**src/rtl/idex_pipe_reg.sv**
```systemverilog
// ID/EX pipeline register: an OUT slot feeding Execute, backed by a one-entry skid slot, so
// in_ready depends only on registered state. Also has a pipeline flush and a saturating stall counter.
module idex_pipe_reg #(
    parameter int XLEN      = 32,
    parameter int REGADDR_W = 5,
    parameter int CTRL_W    = 16,
    parameter int CNT_W     = 16
) (
    input  logic                 clock,
    input  logic                 reset,
    input  logic                 flush,
    input  logic                 in_valid,
    output logic                 in_ready,
    input  logic [XLEN-1:0]      in_pc,
    input  logic [XLEN-1:0]      in_op_a,
    input  logic [XLEN-1:0]      in_op_b,
    input  logic [XLEN-1:0]      in_imm,
    input  logic [REGADDR_W-1:0] in_rd,
    input  logic [CTRL_W-1:0]    in_ctrl,
    output logic                 ex_valid,
    input  logic                 ex_ready,
    output logic [XLEN-1:0]      ex_pc,
    output logic [XLEN-1:0]      ex_op_a,
    output logic [XLEN-1:0]      ex_op_b,
    output logic [XLEN-1:0]      ex_imm,
    output logic [REGADDR_W-1:0] ex_rd,
    output logic [CTRL_W-1:0]    ex_ctrl,
    output logic [CNT_W-1:0]     stall_cnt
);

    localparam int PW = 4 * XLEN + REGADDR_W + CTRL_W;

    logic          r_outValid;
    logic          r_skidValid;
    logic [PW-1:0] r_outPay;
    logic [PW-1:0] r_skidPay;
    logic [CNT_W-1:0] r_stallCnt;

    logic          w_accept;
    logic          w_drain;
    logic [PW-1:0] w_inPay;

    assign in_ready = ~reset & ~r_skidValid;
    assign w_accept = in_valid & in_ready;
    assign w_drain  = r_outValid & ex_ready;
    assign w_inPay  = {in_pc, in_op_a, in_op_b, in_imm, in_rd, in_ctrl};

    assign ex_valid  = r_outValid;
    assign {ex_pc, ex_op_a, ex_op_b, ex_imm, ex_rd, ex_ctrl} = r_outPay;
    assign stall_cnt = r_stallCnt;

    // The skid slot only fills when OUT is stalled, so it never holds data while OUT is empty.
    always_ff @(posedge clock) begin
        if (reset) begin
            r_outValid  <= 1'b0;
            r_skidValid <= 1'b0;
            r_outPay    <= '0;
            r_skidPay   <= '0;
        end else if (flush) begin
            r_outValid  <= 1'b0;
            r_skidValid <= 1'b0;
        end else if (!r_outValid || w_drain) begin
            if (r_skidValid) begin
                r_outPay    <= r_skidPay;
                r_outValid  <= 1'b1;
                r_skidValid <= 1'b0;
            end else if (w_accept) begin
                r_outPay    <= w_inPay;
                r_outValid  <= 1'b1;
            end else begin
                r_outValid  <= 1'b0;
            end
        end else if (w_accept) begin
            r_skidPay   <= w_inPay;
            r_skidValid <= 1'b1;
        end
    end

    // Counts every stalled cycle, flush cycles included, and sticks at all-ones.
    always_ff @(posedge clock) begin
        if (reset) begin
            r_stallCnt <= '0;
        end else if (r_outValid && !ex_ready && (r_stallCnt != '1)) begin
            r_stallCnt <= r_stallCnt + CNT_W'(1);
        end
    end

endmodule

```
**config.mk**
```make
export PLATFORM = ihp-sg13g2
export DESIGN_NAME = idex_pipe_reg
export DESIGN_NICKNAME = d
export VERILOG_FILES = /design/src/rtl/idex_pipe_reg.sv
export SDC_FILE = /design/constraint.sdc
export NUM_CORES = 1
export LEC_CHECK = 0
export ABC_AREA = 1
export BUFFER_PORTS_ARGS = -buffer_cell sg13g2_buf_2
export CORE_MARGIN = 20
export CORE_UTILIZATION = 44
export CTS_CLUSTER_DIAMETER = 150
export DETAILED_ROUTE_END_ITERATION = 10
export PLACE_DENSITY = 0.67
export REMOVE_ABC_BUFFERS = 1
export SYNTH_ARGS = -nofsm -noshare
export SYNTH_HDL_FRONTEND = slang
export SYNTH_SLANG_ARGS = --single-unit
```
**constraint.sdc**
```tcl
create_clock -name clock -period 1.89 [get_ports clock]
set_input_delay 0.378 -clock clock [delete_from_list [all_inputs] [get_ports clock]]
set_output_delay 0.378 -clock clock [all_outputs]
set_load 0.05 [all_outputs]
```
==> metrics <==
outcome finished clean; Horiz. Die Dim 285 um; worst skew pair latency 0.31 ns; die height 285 um; Routed Wire Length 57600 um; CTS H-tree depth 3; peak supply drop 8.14 mV; Synth Instances 1600; Clock Tree Buf Depth 3; total design power 0.0157 W; CP Class flip-flop to flip-flop; Metal3 routed WL 27800 um; hold path depth 3; power per cell area 457 nW/um2; final-layout fill cell count 3179; crit path buf inv count 2; Final min period 1.79 ns; xor/xnor cell area share of the yosys netlist 0.00276; Synth Cell Area 26300 um2; Psw 0.00268 W; largest net degree at the start of global routing 9; layout cell share with drive strength beyond 1 0.168; Clock Sinks 316; Final Hold Viols 0; remaining global-route overflow 0; Die ar. 80900 um2; worst reg2reg path depth 12; Distinct cells, synth 19; placed insts 2337; clock share of power 0.338; Worst Path Arrival 1.97 ns; critical-path cell with the highest stage delay dfrbpq_1; min-delay worst type primary input to flip-flop; IO Count 321; compound-cell area share of the yosys netlist 0.263; Layout Nets 2548; clock-pin slew on the worst setup and hold paths 0.03 ns; switching share of total power 0.170; largest cells by area after synthesis dfrbpq_1 (59%), a21oi_1 (16%), o21ai_1 (10%); leading cell type in the layout, fill and taps excluded a21oi_1; Metal2 wire length 29300 um; Final Setup Violations 0; P_leak 1670 nW; cts bufs inserted 49; Final Cell Area 34400 um2; Util after Layout 0.591; dpl hpwl 46600 um; Max Cap Viol 0; fmax 558 MHz; FF+latch count, synth 316; Core Footprint 58200 um2; largest family of logic cells by synthesized area compound AO/OA/AOI/OAI gates; initial antenna violation count 0; min-delay src in_pc[25]; slew of the pin with the lowest slew margin 0.186 ns; sequential area share after synthesis 0.588; PortBufs 320; placed cell area 32300 um2; DRC 0; Detailed Routing Iterations Pass 1 5; Finished Layout Cells 2393; RR Endpoint stall_cnt[4]$_SDFFE_PP0P_; Synth-to-Final Area Change 30.8%; gr usage total 0.0912; Logic pwr share 0.067; flop2flop setup slack 0.1 ns; sequential power share 0.595; Inserted Diodes 0; Initial Util 0.452; Yosys top cell by area dfrbpq_1; crit-path max cell delay 0.22 ns; num tapcells 0; number of DRC markers in iteration 0 483; WHS Endpoint r_skidPay[142]$_SDFFE_PP0P_; worst flop-to-flop path startpoint stall_cnt[1]$_SDFFE_PP0P_; internal power 0.0130 W; Routed wire per std cell 24.1 um; pins over their fanout limit 0; worst hold margin 0.282 ns; Metal4 wire len 503 um; startpoint types flip-flop; Synth top area share 0.588; Worst setup EP type flip-flop; vias 12584; CTS Hold Bufs 0; CP cell instances nand2_2, nor3_2, nand4_1, nor3_2, nand3_1, nor3_2, nand3_1, buf_2, buf_1, nand3_1, nand2_1, nor2_1; most frequent cells in the layout a21oi_1 (463), buf_2 (336), dfrbpq_1 (316), tiehi (316), o21ai_1 (299); Final Cycle Share 0.949; multiplexer area fraction after synthesis 0; clock skew 0.00490 ns; post-synthesis simple-gate area fraction 0.0726; CP top delay family simple AND/OR/NAND/NOR gates; Syn Area/Cell 16.4 um2; Rel. slew slack 0.926; Max Fanout on Critical Path 6; root cell of the clock tree buf_8; global-route wire length before repair 88000 um; CTS tree built; antenna viol nets, final 0; Worst Path Required 2.07 ns; Yosys Warn Count 1; Pins Over Slew Limit 0; row count 63; placer congestion estimate 0.584; Vias per Instance 5.26; vias in the first global route 13043
## per-stage QoR
stage | setup slack (ns) | TNS, ns
finish | 0.0966 | 0
CTS | 0.102 | 0
global placement | 0.200 | 0
detailed placement | 0.110 | 0
global route | -0.0351 | -0.0942
floorplan | -11.25 | -2896.35
## synth_stat cells (all sizes together)
library cell  number
nand4              1
tiehi              1
nor3               7
buf              138
nand3             13
a21oi            463
nor2b            153
nor2              12
o21ai            299
dfrbpq           316
nand2             26
and2               2
inv              164
xnor2              5
## layout make-up
| cell class | instances | area, um2 | area share |
|---|---|---|---|
| flip-flops and latches | 316 | 15500 | 0.450 |
| multi-input cells | 981 | 8900 | 0.259 |
| inverters | 164 | 893 | 0.0259 |
| clock buffers | 49 | 2030 | 0.0589 |
| repair buffers | 566 | 4810 | 0.140 |
| tie cells | 316 | 2290 | 0.0667 |
| clock inverters | 1 | 10.9 | 0.000316 |
## routing by layer
| layer | vias up | share of wire | global-route usage |
|---|---|---|---|
| Metal2 | 5539 | 0.51 | 0.209 |
| Metal4 | 4 | 0.0087 | 0.000427 |
| Metal3 | 125 | 0.48 | 0.160 |
| Metal5 | - | 0.00017 | 0 |
| Metal1 | 6916 | - | - |
## power by group through the flow
stage	sequential [W]	combinational, W	clock [W]
global route	0.00936	0.00115	0.00565
detailed placement	0.00943	0.00105	0
CTS	0.00935	0.00105	0.00540
floorplan	0.00967	0.000564	0
global placement	0.00943	0.00103	0
finish	0.00935	0.00106	0.00532
## flip-flops by register name (all words and copies together), names as in the netlist
register and flops:
r_outPay 149, r_skidValid 1, stall_cnt 16, ex_valid 1, r_skidPay 149
## worst min-delay path: cells and delay by family
| family | cells | cell delay, ns |
|---|---|---|
| buffers and inverters | 1 | 0.06 |
| AO/OA/AOI/OAI | 2 | 0.12 |
## cell families after synthesis
group / after synthesis
AO/OA/AOI/OAI: 762
XOR/XNOR: 5
buffers and inverters: 302
flip-flops: 316
other: 1
AND/OR/NAND/NOR: 214
## repair_timing
| action | CTS | global route |
|---|---|---|
| setup endpoints to repair | 0 | 4 |
| setup buffers | 0 | 6 |
| gates resized for setup | 0 | 1 |
## how the worst max path moves through the flow
stage                                      to  depth (start not counted)  slack (ns)                       from
global placement    stall_cnt[9]$_SDFFE_PP0P_                         12        0.20  stall_cnt[1]$_SDFFE_PP0P_
floorplan            r_outPay[0]$_SDFFE_PP0P_                          5      -11.25   r_skidValid$_SDFFE_PP0P_
finish              stall_cnt[4]$_SDFFE_PP0P_                         12         0.1  stall_cnt[1]$_SDFFE_PP0P_
global route        stall_cnt[4]$_SDFFE_PP0P_                         12       -0.04  stall_cnt[1]$_SDFFE_PP0P_
detailed placement  stall_cnt[4]$_SDFFE_PP0P_                         12        0.11  stall_cnt[1]$_SDFFE_PP0P_
CTS                 stall_cnt[4]$_SDFFE_PP0P_                         12        0.10  stall_cnt[1]$_SDFFE_PP0P_
Note: power is estimated with default switching activity, not from simulation.
